<file path="src/rtl/pipe_stage_ctrl.sv">
// Pipeline sequencer for the 5-stage core: turns hazard-unit stall/flush decisions,
// memory busy and decoded HALT into stage-register controls, with watchdog and perf counters.
module pipe_stage_ctrl #(
  parameter int FLUSH_CYCLES = 1,
  parameter int DRAIN_CYCLES = 3,
  parameter int MAX_STALL    = 15,
  parameter int CNT_W        = 16
) (
  input  logic             CLK,
  input  logic             RST,
  input  logic             Start,
  input  logic             Stall,
  input  logic             Flush,
  input  logic             MemBusy,
  input  logic             Halt_ID,
  output logic             PcWr,
  output logic             IfIdWr,
  output logic             IfIdFlush,
  output logic             IdExBubble,
  output logic             IdExWr,
  output logic             ExMemWr,
  output logic             MemWbWr,
  output logic             Halted,
  output logic             WdErr,
  output logic [2:0]       State,
  output logic [CNT_W-1:0] StallCnt,
  output logic [CNT_W-1:0] FlushCnt
);

  typedef enum logic [2:0] {
    IDLE     = 3'd0,
    RUN      = 3'd1,
    MEM_WAIT = 3'd2,
    FLUSH    = 3'd3,
    DRAIN    = 3'd4,
    HALTED   = 3'd5
  } state_e;

  localparam logic [2:0]       FLUSH_LOAD  = 3'(FLUSH_CYCLES - 1);
  localparam logic [2:0]       DRAIN_LOAD  = 3'(DRAIN_CYCLES - 1);
  localparam logic [8:0]       MAX_STALL_W = 9'(MAX_STALL);
  localparam logic [CNT_W-1:0] CNT_ONE     = {{(CNT_W-1){1'b0}}, 1'b1};

  state_e           state_r;
  state_e           nextState_s;
  logic [2:0]       cycCnt_r;
  logic [2:0]       cycCntNext_s;
  logic [8:0]       consec_r;
  logic [CNT_W-1:0] stallCnt_r;
  logic [CNT_W-1:0] flushCnt_r;
  logic             wdErr_r;
  logic             halted_r;

  logic pcWr_s, ifIdWr_s, ifIdFlush_s, idExBubble_s, downWr_s;
  logic stallApplied_s, flushEvent_s, wdTrip_s;

  function automatic logic [CNT_W-1:0] satInc(input logic [CNT_W-1:0] v);
    if (&v) begin
      return v;
    end else begin
      return v + CNT_ONE;
    end
  endfunction

  // Same-cycle stage controls and next-state decision.
  always_comb begin
    pcWr_s         = 1'b0;
    ifIdWr_s       = 1'b0;
    ifIdFlush_s    = 1'b0;
    idExBubble_s   = 1'b0;
    downWr_s       = 1'b0;
    stallApplied_s = 1'b0;
    flushEvent_s   = 1'b0;
    wdTrip_s       = 1'b0;
    nextState_s    = state_r;
    cycCntNext_s   = cycCnt_r;
    if (RST) begin
      nextState_s  = IDLE;
      cycCntNext_s = 3'd0;
    end else begin
      case (state_r)
        IDLE: begin
          if (Start) begin
            nextState_s = RUN;
          end else begin
            nextState_s = IDLE;
          end
        end
        RUN: begin
          if (MemBusy) begin
            nextState_s = MEM_WAIT;
          end else if (Flush) begin
            pcWr_s       = 1'b1;
            ifIdFlush_s  = 1'b1;
            idExBubble_s = 1'b1;
            downWr_s     = 1'b1;
            flushEvent_s = 1'b1;
            if (FLUSH_CYCLES > 1) begin
              nextState_s  = FLUSH;
              cycCntNext_s = FLUSH_LOAD;
            end else begin
              nextState_s = RUN;
            end
          end else if (Stall) begin
            idExBubble_s   = 1'b1;
            downWr_s       = 1'b1;
            stallApplied_s = 1'b1;
            if ((consec_r + 9'd1) > MAX_STALL_W) begin
              wdTrip_s    = 1'b1;
              nextState_s = HALTED;
            end else begin
              nextState_s = RUN;
            end
          end else if (Halt_ID) begin
            idExBubble_s = 1'b1;
            downWr_s     = 1'b1;
            if (DRAIN_CYCLES > 1) begin
              nextState_s  = DRAIN;
              cycCntNext_s = DRAIN_LOAD;
            end else begin
              nextState_s = HALTED;
            end
          end else begin
            pcWr_s   = 1'b1;
            ifIdWr_s = 1'b1;
            downWr_s = 1'b1;
          end
        end
        MEM_WAIT: begin
          if (MemBusy) begin
            nextState_s = MEM_WAIT;
          end else begin
            nextState_s = RUN;
          end
        end
        FLUSH: begin
          if (MemBusy) begin
            nextState_s = FLUSH;
          end else begin
            pcWr_s       = 1'b1;
            ifIdFlush_s  = 1'b1;
            idExBubble_s = 1'b1;
            downWr_s     = 1'b1;
            if (Flush) begin
              flushEvent_s = 1'b1;
              cycCntNext_s = FLUSH_LOAD;
            end else if (cycCnt_r <= 3'd1) begin
              nextState_s  = RUN;
              cycCntNext_s = 3'd0;
            end else begin
              cycCntNext_s = cycCnt_r - 3'd1;
            end
          end
        end
        DRAIN: begin
          if (MemBusy) begin
            nextState_s = DRAIN;
          end else begin
            idExBubble_s = 1'b1;
            downWr_s     = 1'b1;
            if (cycCnt_r <= 3'd1) begin
              nextState_s  = HALTED;
              cycCntNext_s = 3'd0;
            end else begin
              cycCntNext_s = cycCnt_r - 3'd1;
            end
          end
        end
        HALTED: begin
          nextState_s = HALTED;
        end
        default: begin
          nextState_s  = IDLE;
          cycCntNext_s = 3'd0;
        end
      endcase
    end
  end

  // Sequencer state, watchdog and saturating performance counters.
  always_ff @(posedge CLK) begin
    if (RST) begin
      state_r    <= IDLE;
      cycCnt_r   <= 3'd0;
      consec_r   <= 9'd0;
      stallCnt_r <= '0;
      flushCnt_r <= '0;
      wdErr_r    <= 1'b0;
      halted_r   <= 1'b0;
    end else begin
      state_r    <= nextState_s;
      cycCnt_r   <= cycCntNext_s;
      consec_r   <= stallApplied_s ? (consec_r + 9'd1) : 9'd0;
      stallCnt_r <= stallApplied_s ? satInc(stallCnt_r) : stallCnt_r;
      flushCnt_r <= flushEvent_s ? satInc(flushCnt_r) : flushCnt_r;
      wdErr_r    <= wdErr_r | wdTrip_s;
      halted_r   <= (nextState_s == HALTED);
    end
  end

  assign PcWr       = pcWr_s;
  assign IfIdWr     = ifIdWr_s;
  assign IfIdFlush  = ifIdFlush_s;
  assign IdExBubble = idExBubble_s;
  assign IdExWr     = downWr_s;
  assign ExMemWr    = downWr_s;
  assign MemWbWr    = downWr_s;
  assign Halted     = halted_r & ~RST;
  assign WdErr      = wdErr_r;
  assign State      = state_r;
  assign StallCnt   = stallCnt_r;
  assign FlushCnt   = flushCnt_r;

endmodule
</file>
<file path="config.mk">
export PLATFORM = ihp-sg13g2
export DESIGN_NAME = pipe_stage_ctrl
export DESIGN_NICKNAME = d
export VERILOG_FILES = /design/src/rtl/pipe_stage_ctrl.sv
export SDC_FILE = /design/constraint.sdc
export NUM_CORES = 1
export LEC_CHECK = 0
export ABC_AREA = 1
export BUFFER_PORTS_ARGS = -buffer_cell sg13g2_buf_2
export CAP_MARGIN = 20
export CORE_ASPECT_RATIO = 1.2
export CORE_UTILIZATION = 51
export DETAILED_ROUTE_END_ITERATION = 10
export GPL_ROUTABILITY_DRIVEN = 1
export PLACE_DENSITY = 0.78
export SYNTH_ARGS = -nofsm -noshare
export SYNTH_HDL_FRONTEND = slang
export SYNTH_SLANG_ARGS = --single-unit
</file>
<file path="constraint.sdc">
create_clock -name CLK -period 1.6 [get_ports CLK]
set_input_delay 0.32 -clock CLK [delete_from_list [all_inputs] [get_ports CLK]]
set_output_delay 0.32 -clock CLK [all_outputs]
set_load 0.1 [all_outputs]
</file>
[After elaboration in Yosys (flattened, before gate mapping)]
Index checks and enable logic that the tools add are counted.
Operators by class
  magnitude comparators: 2
  add/subtract/negate cells: 4
  reductions and logical operators: 11
  muxes and demuxes: 59
  bitwise gates (word level): 7
  equal/unequal tests: 12
Operators by type and width (count)
  3-bit two-way mux: 19
  1-bit two-way mux: 34
  16-bit by 1-bit adder with 16-bit output (second input constant): 2
  16-bit AND reduction: 2
  3-bit one-hot mux with 6 select lines: 1
  2-bit inequality test (second input constant): 6
  3-bit one-hot mux with 4 select lines: 1
  9-bit by 1-bit adder with 9-bit output (second input constant): 1
  3-bit == test (second input constant): 3
  9-bit by 4-bit > comparator with 1-bit output (second input constant): 1
  7-bit AND reduction: 1
  3-bit by 2-bit == test with 1-bit output (second input constant): 2
  1-bit one-hot mux with 2 select lines: 3
  2-bit OR reduction: 3
  3-bit OR reduction: 2
  1-bit inverter: 5
  2-bit AND reduction: 2
  3-bit by 1-bit == test with 1-bit output (second input constant): 1
  3-bit by 1-bit <= comparator with 1-bit output (second input constant): 1
  3-bit logical NOT: 1
  3-bit by 1-bit subtractor with 3-bit output (second input constant): 1
  2-bit two-way mux: 1
  1-bit bitwise AND: 1
  1-bit bitwise OR: 1
Word-level totals
  flip-flop bits (word level): 49
  logic and storage cells: 102
  bits of input ports: 7

[Logic depth before layout (Yosys ltp)]
Gate-level depths: netlist of the first run.
  depth after elaboration: 9
  mapped depth: 13
  gate-level depth less buffers: 13

[Least setup slack after synthesis of the first run]
Ideal clock, no wire load.
  kind: register -> output
  start: register state_r[2] (netlist: State[2])
  end: output port IdExWr
  buffers on the path: 1
  arrival time: 2226 ps
  data required time: 1280 ps
  stages on the path, launching flop included: 8
  path slack: -946 ps
  path through: dfrbpq_1 > inv_1 > nor2_1 > inv_1 > nor2_1 > inv_1 > o21ai_1 > buf_1
Between the ends
  word-level cells in the longest chain between the ends: 4
  elaborated cells between the ends (all ways): 6
  those cells by class: eq/ne: 3; mux: 2; reduce/logical: 1
Ends and longest elaborated chain
  start: declaration: RTL line 44  | state_e state_r;
  start signal: assignment: RTL line 191  | state_r <= nextState_s;
  3-bit by 1-bit == test with 1-bit output (tied with other cells): RTL line 81  | case (state_r)
  3-bit OR reduction (no line) *
  1-bit two-way mux *
  1-bit two-way mux *: RTL line 77  | if (RST) begin
  end: declaration: RTL line 20  | output logic IdExWr,
Every way passes the cells marked *; elsewhere a longest branch is shown, timed or not.

[Worst setup path in the final report of the first run]
  start: register stallCnt_r[0] (netlist: StallCnt[0])
  end: register stallCnt_r[13] (netlist: StallCnt[13])
Between the ends
  word-level cells in the longest chain between the ends: 3
  elaborated cells between the ends (all ways): 4
  those cells by class: add/sub: 1; bitwise: 1; reduce/logical: 2
Ends and longest elaborated chain
  start: declaration: RTL line 49  | logic [CNT_W-1:0] stallCnt_r;
  start signal: assignment: RTL line 194  | stallCnt_r <= stallApplied_s ? satInc(stallCnt_r) : stallCnt_r;
  branches (longest 3 deep; another with 16-bit by 1-bit adder with 16-bit output)
Parallel ways; which one is timed is not known.
A chain may end at the register's enable or synchronous reset.

==> flow_summary.yaml, run 1 <==
synth:
  ys_warn_count: 1
  synth_top_area_frac: 0.482
  synth-compound-area-share: 0.0861
  muxShareOfSynthArea: 0
  avgSynthCellArea_um2: 14.3
  ys_types: 27
  synth_area_leader_cell: "dfrbpq_1"
  synth.area.top_cells: "dfrbpq_1 48%, nor2_1 9.0%, nand3_1 5.7%, a21oi_1 5.5%, nand2_1 5.4%"
  synthSimpleGateAreaFrac: 0.298
  synthCells: 348
  ys_seq_elements: 49
  ys_seq_area_frac: 0.482
  yosys-top-cells-count: "62 x nor2_1, 49 x dfrbpq_1, 41 x inv_1, 37 x nand2_1, 31 x nand3_1"
  synthesis.area_mm2: 0.00498
  synth-xor-area-share: 0.0613
  synth_most_common_cell: "nor2_1"
  synth_comb_area_leader: "simple AND/OR/NAND/NOR gates"
  ys.flop_type: "dfrbpq_1"
min_path:
  holdPathStages: 1
  hold_path.class: "reg2reg"
cts:
  cts_tree: "done"
  clk_pin_slew_ns: 0.05
  cts_hold_buf: 0
  clk_latency_ns: 0.24
  cts-root-buf: "buf_4"
  cts_buffer_depth: 2
  cts_buffers: 9
  htree_levels: 3
  clock-sinks: 49
cells_and_area:
  diodes: 0
  final_nets: 514
  drive_above_1_share: 0.277
  fin_area_mm2: 0.00677
  area_growth_syn_to_layout_pct: 36.1
global_route:
  grt_pass1_wl_mm: 14.2
  first_global_vias: 2404
  grt_max_degree: 9
  grt_overflow_total: 0
  grtUsageTotal: 0.0710
  grt_antenna_before_repair: 0
route:
  drt_pre_antenna_iters: 4
  via_per_inst: 5.05
  drtAntennaViolNets: 0
  finalWirelength_mm: 9.30
  vias: 2586
  drt_iter0_drc: 293
  wl_per_cell_um: 18.2
  drc: 0
floorplan:
  ioPinCount: 51
  core_area_mm2: 0.00950
  die_y_um: 143
  rows: 28
  n_tap_cell: 0
  die_w_um: 125
  start_util: 0.524
  die_area_mm2: 0.0179
placed_design:
  dp_hpwl_mm: 6.92
  io_buffers: 50
  placed_area_mm2: 0.00619
  gp_congestion: 0.473
  post-place-ws_ns: -0.0155
pwr:
  powerDensity_mw_per_mm2: 356
  ir_worst_vdd_mv: 2.70
  p_leak_nw: 210
sta:
  rsz0062_at_grt: "true"
  fanout_violations: 0
  drv_slew: 0
  worstMarginPinSlew_ns: 0.341
  hold_viol: 0
  period_share: 0.996
  fmax_mhz: 627
  min_period_ns: 1.59
  layout_setup_ws_ns: 0.00637
  skew_ns: 0.00694
  finalSetupViolations: 0
  relSlewSlack: 0.864
setup_path:
  worst-endpoint-required_ns: 1.71
  rrSetupSlack_ns: 0.006
  critPathMaxFanout: 4
  critPathCaptureType: "flop"
  path_class: "reg2reg"
  r2r_cells: 11
  critical_path_arrival_ns: 1.70
  start_kind: "flop"
flow_run:
  maxCapViolCount: 0
outcome:
  status: "finished clean"
cell families after synthesis:
| kind of cell | Yosys count |
|---|---|
| compound gates | 47 |
| xor+xnor | 21 |
| buf+inv | 54 |
| flops | 49 |
| other cells | 1 |
| simple gates | 176 |
report_power, final:
part | switching [mW] | total (mW) | internal [mW]
Clock | 0.276 | 0.497 | 0.221
Sequential | 0.0117 | 1.69 | 1.68
Combinational | 0.154 | 0.226 | 0.0717
final cells by class:
cell class	count	area, µm²
fillers	459	2730
flip-flops and latches	49	2420
multi-input cells	244	2380
repair buffers	112	1200
tie cells	49	356
inverters	42	247
clock buffers	9	131
clock inverters	7	38.1
cells in the final DEF (no fill, tap or decap), types with 12 or more instances in the layout:
| cell | n |
|---|---|
| a21oi_1 | 19 |
| buf_1 | 48 |
| buf_2 | 51 |
| buf_4 | 12 |
| dfrbpq_1 | 36 |
| dfrbpq_2 | 13 |
| inv_1 | 43 |
| nand2_1 | 29 |
| nand2_2 | 14 |
| nand3_1 | 31 |
| nor2_1 | 46 |
| nor2_2 | 17 |
| o21ai_1 | 16 |
| tiehi | 49 |
| xnor2_1 | 18 |
layer usage:
metal / routed length, µm / GRT usage / vias up
Metal4: 374 / 0 / 0
Metal1: - / - / 1430
Metal2: 5400 / 0.205 / 1077
Metal3: 3520 / 0.0954 / 79
Metal5: 0 / 0 / -
stage by stage:
step / power [mW] / setup TNS (ns) / hold WS [ns] / util / cells
floorplan: 1.87 / -8.12 / 0.246 / - / 396
global placement: 1.92 / 0 / 0.258 / 0.651 / 468
CTS: 2.42 / 0 / 0.283 / 0.673 / 487
finish: 2.41 / 0 / 0.275 / 0.713 / 512
global route: 2.50 / -2.57 / 0.296 / 0.713 / 512
detailed placement: 1.93 / -0.0347 / 0.269 / 0.651 / 468
timing repair:
item                                   4_1_cts  5_1_grt
gates resized for setup                      1       41
endpoints found under the hold margin        0        0
setup endpoints to repair                   15       31
pin swaps                                    2       18
setup buffers                                3       26
final timing paths:
kind / startpoint / endpoint
setup / recovery: StallCnt[0]$_SDFFE_PP0P_ / StallCnt[13]$_SDFFE_PP0P_
hold / removal: consec_r[0]$_SDFF_PP0_ / consec_r[0]$_SDFF_PP0_
setup reg to reg: StallCnt[0]$_SDFFE_PP0P_ / StallCnt[13]$_SDFFE_PP0P_
hold reg to reg: consec_r[0]$_SDFF_PP0_ / consec_r[0]$_SDFF_PP0_
state kept, by name, indices dropped and copies added (netlist names):
name and count:
FlushCnt 16, StallCnt 16, consec_r 9, State 3
cycCnt_r 3, WdErr 1, halted_r 1
critical path: stages (launching register included):
cell and delay (ns):
dfrbpq_2 0.21, nand2_2 0.07, nor3_2 0.11, nand4_1 0.14
nor3_2 0.11, nand4_1 0.16, nor3_2 0.16, nand3_1 0.17
nand2_2 0.10, buf_2 0.12, nand2_2 0.05, a21oi_2 0.07
No activity file was read; power rests on OpenSTA's default activity.
==> run 2: changes to the inputs <==
CORE_UTILIZATION = 40   (was 51)
CTS_CLUSTER_SIZE = 7   (was unset)
PLACE_DENSITY = unset   (was 0.78)
==> run 2 against run 1 <==
Global-route usage decreased by 1.1 points. Critical path type unchanged. Routed wire length increased by 0.28%. Clock skew decreased by 0.0013 ns. Critical endpoint is now StallCnt[3]$_SDFFE_PP0P_. Hold slack improved by 0.0033 ns. Setup slack improved by 0.022 ns. Fmax increased by 1.4%. Via count decreased by 2.6%. Count of clock-buffer cells in the layout unchanged. Final area about the same. Utilization decreased by 14 points.
==> flow_summary.yaml, run 2 (synthesized netlist as in run 1, its figures left out) <==
setup_path:
  cp_num_buf_inv: 3
  critPathCapture: "StallCnt[3]$_SDFFE_PP0P_"
  critPathCaptureType: "flop"
  cp-startpoint: "StallCnt[1]$_SDFFE_PP0P_"
  path_cells: "nand2_2 -> nor3_2 -> nand4_1 -> nor3_2 -> nand4_1 -> nor3_2 -> nand3_1 -> buf_4 -> nand2_2 -> inv_4 -> buf_1 -> nor2_2 -> nor2_1"
  cp_top_family: "simple AND/OR/NAND/NOR gates"
  cpMaxStageDelayCell: "dfrbpq_2"
  start_kind: "flop"
  r2r-start: "StallCnt[1]$_SDFFE_PP0P_"
  rrSetupSlack_ns: 0.03
  critPathMaxFanout: 7
  r2r_cells: 13
  worst-endpoint-required_ns: 1.72
  worst_r2r_endpoint: "StallCnt[3]$_SDFFE_PP0P_"
  cpPeakStageDelay_ns: 0.21
  path_class: "reg2reg"
  path_depth: 13
  crit_top_cell: "nor3_2"
  critical_path_arrival_ns: 1.70
route:
  drt_iter0_drc: 130
  drc: 0
  dr_wl_metal4_um: 284
  via_per_inst: 4.96
  drt_pre_antenna_iters: 4
  finalWirelength_mm: 9.32
  drtAntennaViolNets: 0
  vias: 2520
  wl_metal2_mm: 5.40
  wl_per_cell_um: 18.4
  wl_metal3_mm: 3.63
sta:
  rsz0062_at_grt: "true"
  fin_setup_tns_ns: 0
  min_period_ns: 1.57
  relSlewSlack: 0.867
  fin_hold_ws_ns: 0.279
  worstMarginPinSlew_ns: 0.333
  finalSetupViolations: 0
  hold_viol: 0
  fanout_violations: 0
  fmax_mhz: 636
  period_share: 0.982
  skew_ns: 0.00560
  drv_slew: 0
cells_and_area:
  final_cell_mix: "49 x tiehi, 48 x nor2_1, 48 x buf_2, 43 x inv_1, 43 x buf_1"
  final_nets: 510
  area_growth_syn_to_layout_pct: 36.0
  diodes: 0
  final_common_cell: "tiehi"
  drive_above_1_share: 0.272
cts:
  htree_levels: 3
  cts-root-buf: "buf_4"
  clock-sinks: 49
  cts_hold_buf: 0
  cts_tree: "done"
  clk_latency_ns: 0.24
  cts_buffers: 9
  clk_pin_slew_ns: 0.05
  cts_buffer_depth: 2
pwr:
  p_leak_nw: 350
  powerDensity_mw_per_mm2: 357
  ir_worst_vdd_mv: 8.20
outcome:
  status: "finished clean"
global_route:
  first_global_vias: 2444
  grt_pass1_wl_mm: 14.9
  grtUsageTotal: 0.0605
  grt_antenna_before_repair: 0
  grt_overflow_total: 0
  grt_max_degree: 9
placed_design:
  dp_hpwl_mm: 7.07
  io_buffers: 50
  gp_congestion: 0.494
floorplan:
  rows: 31
  core_area_mm2: 0.0119
  die_area_mm2: 0.0215
  n_tap_cell: 0
  start_util: 0.419
  ioPinCount: 51
  die_y_um: 157
  die_w_um: 137
min_path:
  hold_path.class: "reg2reg"
flow_run:
  maxCapViolCount: 0
[run 2: stage by stage]
| step | cells | util | power (mW) | worst slack (ns) | area (µm²) |
|---|---|---|---|---|---|
| after global placement | 468 | 0.527 | 1.92 | 0.0492 | 6250 |
| after floorplan | 396 | - | 1.87 | -0.520 | 5460 |
| after global routing | 508 | 0.570 | 2.50 | -0.103 | 6770 |
| after detailed placement | 468 | 0.527 | 1.93 | -0.0110 | 6250 |
| after CTS | 485 | 0.542 | 2.43 | 0.0126 | 6430 |
| final | 508 | 0.570 | 2.42 | 0.0283 | 6770 |
[run 2: worst min-delay path, stage by stage, from the launching register on]
cell      delay (ns)
dfrbpq_1        0.18
inv_1           0.03
nor3_1          0.04
[run 2: timing repair]
action	in CTS	in global routing
endpoints found under the setup margin	5	28
gates resized for setup	0	31
setup buffers	1	23
pin swaps	0	16
[run 2: power by group]
part           total, mW  switching, mW  internal [mW]
Combinational      0.222          0.151         0.0707
Sequential          1.69         0.0127           1.68
Clock              0.506          0.285          0.221
[run 2: final cells by class]
| type | instances | area, µm² |
|---|---|---|
| sequential | 49 | 2420 |
| clock inverter | 7 | 38.1 |
| fill | 686 | 5100 |
| clock buffer | 9 | 131 |
| inverter | 42 | 247 |
| multi-input combinational | 244 | 2350 |
| tie | 49 | 356 |
| timing repair buffer | 108 | 1220 |
[run 2: worst min path at each step]
stage | depth (start not counted) | startpoint | endpoint | slack (ns)
finish | 2 | cycCnt_r[2]$_SDFFE_PP0P_ | cycCnt_r[2]$_SDFFE_PP0P_ | 0.28
floorplan | 1 | consec_r[0]$_SDFF_PP0_ | consec_r[0]$_SDFF_PP0_ | 0.25
global route | 2 | cycCnt_r[2]$_SDFFE_PP0P_ | cycCnt_r[2]$_SDFFE_PP0P_ | 0.31
global placement | 1 | consec_r[0]$_SDFF_PP0_ | consec_r[0]$_SDFF_PP0_ | 0.26
CTS | 2 | cycCnt_r[2]$_SDFFE_PP0P_ | cycCnt_r[2]$_SDFFE_PP0P_ | 0.28
detailed placement | 2 | cycCnt_r[2]$_SDFFE_PP0P_ | cycCnt_r[2]$_SDFFE_PP0P_ | 0.27
[run 2: metal layers]
metal,global-route usage,share of wire
Metal2,0.173,0.58
Metal4,0,0.030
Metal3,0.0829,0.39
Metal5,0,0
==> run 3: changes to the inputs <==
ABC_AREA = 0   (was 1)
==> run 3 against run 2 <==
Hold slack better by 0.040 ns. Routed wire length fell by 5.2%. Sequential share of layout area is 3.7 points higher. Non-clock buffer count is 40 lower. Combinational power decreased by 32%. Largest cell class unchanged.
==> flow_summary.yaml, run 3 <==
route:
  vias: 2329
  drc: 0
  finalWirelength_mm: 8.84
  drt_iter0_drc: 166
  drt_pre_antenna_iters: 4
  drtAntennaViolNets: 0
  via_per_inst: 5.45
  wl_per_cell_um: 20.7
sta:
  fin_hold_ws_ns: 0.319
  hold_viol: 0
  rsz0062_at_grt: "false"
  finalSetupViolations: 0
  worstMarginPinSlew_ns: 0.315
  relSlewSlack: 0.874
  skew_ns: 0.00773
  fmax_mhz: 676
  min_period_ns: 1.48
  layout_setup_ws_ns: 0.122
  fanout_violations: 0
  period_share: 0.924
  drv_slew: 0
synth:
  synthCells: 310
  synthesis.area_mm2: 0.00496
  ys_types: 37
  ys.flop_type: "dfrbpq_1"
  synth_most_common_cell: "dfrbpq_1"
  synth_area_leader_cell: "dfrbpq_1"
  yosys-top-cells-count: "49 x dfrbpq_1, 45 x nor2_1, 21 x a21oi_1, 21 x inv_1, 19 x nor3_1"
  avgSynthCellArea_um2: 16.0
  ys_seq_elements: 49
  synth.area.top_cells: "dfrbpq_1 48%, nor2_1 6.6%, xnor2_1 4.1%, a21oi_1 3.8%, nor3_1 3.5%"
  synth_top_area_frac: 0.484
  ys_seq_area_frac: 0.484
  ys_warn_count: 1
setup_path:
  critical_path_arrival_ns: 1.16
  critPathCaptureType: "output port"
  start_kind: "flop"
  path_class: "reg2out"
  worst-endpoint-required_ns: 1.28
  critPathMaxFanout: 8
placed_design:
  gp_congestion: 0.463
  dp_hpwl_mm: 6.80
  dp.cells: 409
  placed_area_mm2: 0.00590
  io_buffers: 50
  post-place-ws_ns: 0.0537
cells_and_area:
  instances_no_fill: 427
  final_common_cell: "tiehi"
  fin_area_mm2: 0.00609
  final_cell_mix: "49 x tiehi, 46 x dfrbpq_1, 44 x nor2_1, 44 x buf_2, 28 x inv_1"
  area_growth_syn_to_layout_pct: 22.9
  diodes: 0
  final_nets: 429
  drive_above_1_share: 0.183
pwr:
  power_mw: 2.31
  ir_worst_vdd_mv: 4.55
  powerDensity_mw_per_mm2: 380
  p_leak_nw: 383
floorplan:
  die_w_um: 137
  die_area_mm2: 0.0214
  core_area_mm2: 0.0119
  rows: 31
  n_tap_cell: 0
  die_y_um: 157
  start_util: 0.418
  ioPinCount: 51
cts:
  cts_buffers: 9
  clk_latency_ns: 0.23
  cts_buffer_depth: 2
  clock-sinks: 49
  cts-root-buf: "buf_4"
  cts_hold_buf: 0
  htree_levels: 3
  cts_tree: "done"
  clk_pin_slew_ns: 0.05
global_route:
  grt_antenna_before_repair: 0
  grt_pass1_wl_mm: 14.0
  grt_overflow_total: 0
  grtUsageTotal: 0.0576
  first_global_vias: 2259
  grt_max_degree: 9
min_path:
  hold_path.class: "reg2reg"
flow_run:
  maxCapViolCount: 0
outcome:
  status: "finished clean"
==> run 3: final timing paths <==
check / from / to / slack, ns / depth (start not counted)
worst max-delay path: State[0]$_SDFF_PP0_ / ExMemWr / 0.12 / 5
worst min register to register: consec_r[0]$_SDFF_PP0_ / consec_r[0]$_SDFF_PP0_ / 0.32 / 1
worst max register to register: State[0]$_SDFF_PP0_ / StallCnt[10]$_SDFFE_PP0P_ / 0.18 / 7
worst min-delay path: consec_r[0]$_SDFF_PP0_ / consec_r[0]$_SDFF_PP0_ / 0.32 / 1
==> run 3: cell type report <==
type	count	area, µm²
inverter	21	114
clock buffer	9	131
multi-input combinational	224	2300
fill	712	5780
clock inverter	7	38.1
sequential	49	2410
timing repair buffer	68	744
tie	49	356
==> run 3: what timing repair did <==
action | in CTS | in global routing
setup buffers | 2 | 0
pin swaps | 1 | 1
resized for setup | 0 | 1
setup endpoints to repair | 1 | 1
==> run 3: kinds of logic after synthesis <==
kind of cell              Yosys count  share of synthesized area
other                               1                    0.00146
DFF                                49                      0.484
buffers and inverters              36                     0.0557
and+or+nand+nor                   154                      0.290
muxes                               3                     0.0110
AOI/OAI and AO/OA                  44                     0.0904
xor gates and xnor gates           23                     0.0674
==> run 3: worst max-delay path, stage by stage, from the launching register on <==
cell	delay, ns
dfrbpq_2	0.23
nor2b_2	0.15
buf_1	0.10
inv_1	0.06
a21oi_2	0.13
buf_2	0.25
==> run 3: where the power goes <==
group / internal [mW] / total [mW] / switching, mW
Combinational: 0.0433 / 0.150 / 0.106
Clock: 0.221 / 0.499 / 0.278
Sequential: 1.66 / 1.67 / 0.00678
==> run 3: metal layers <==
layer | part of all wire | routed length [µm] | GRT usage
Metal5 | 0 | 0 | 0
Metal4 | 0.018 | 157 | 0.00151
Metal2 | 0.57 | 5070 | 0.151
Metal3 | 0.41 | 3610 | 0.0848
==> run 3: through the flow <==
step / setup TNS (ns) / utilization
floorplan: -0.144 / -
global placement: 0 / 0.497
detailed placement: 0 / 0.497
CTS: 0 / 0.513
global route: 0 / 0.513
finish: 0 / 0.513
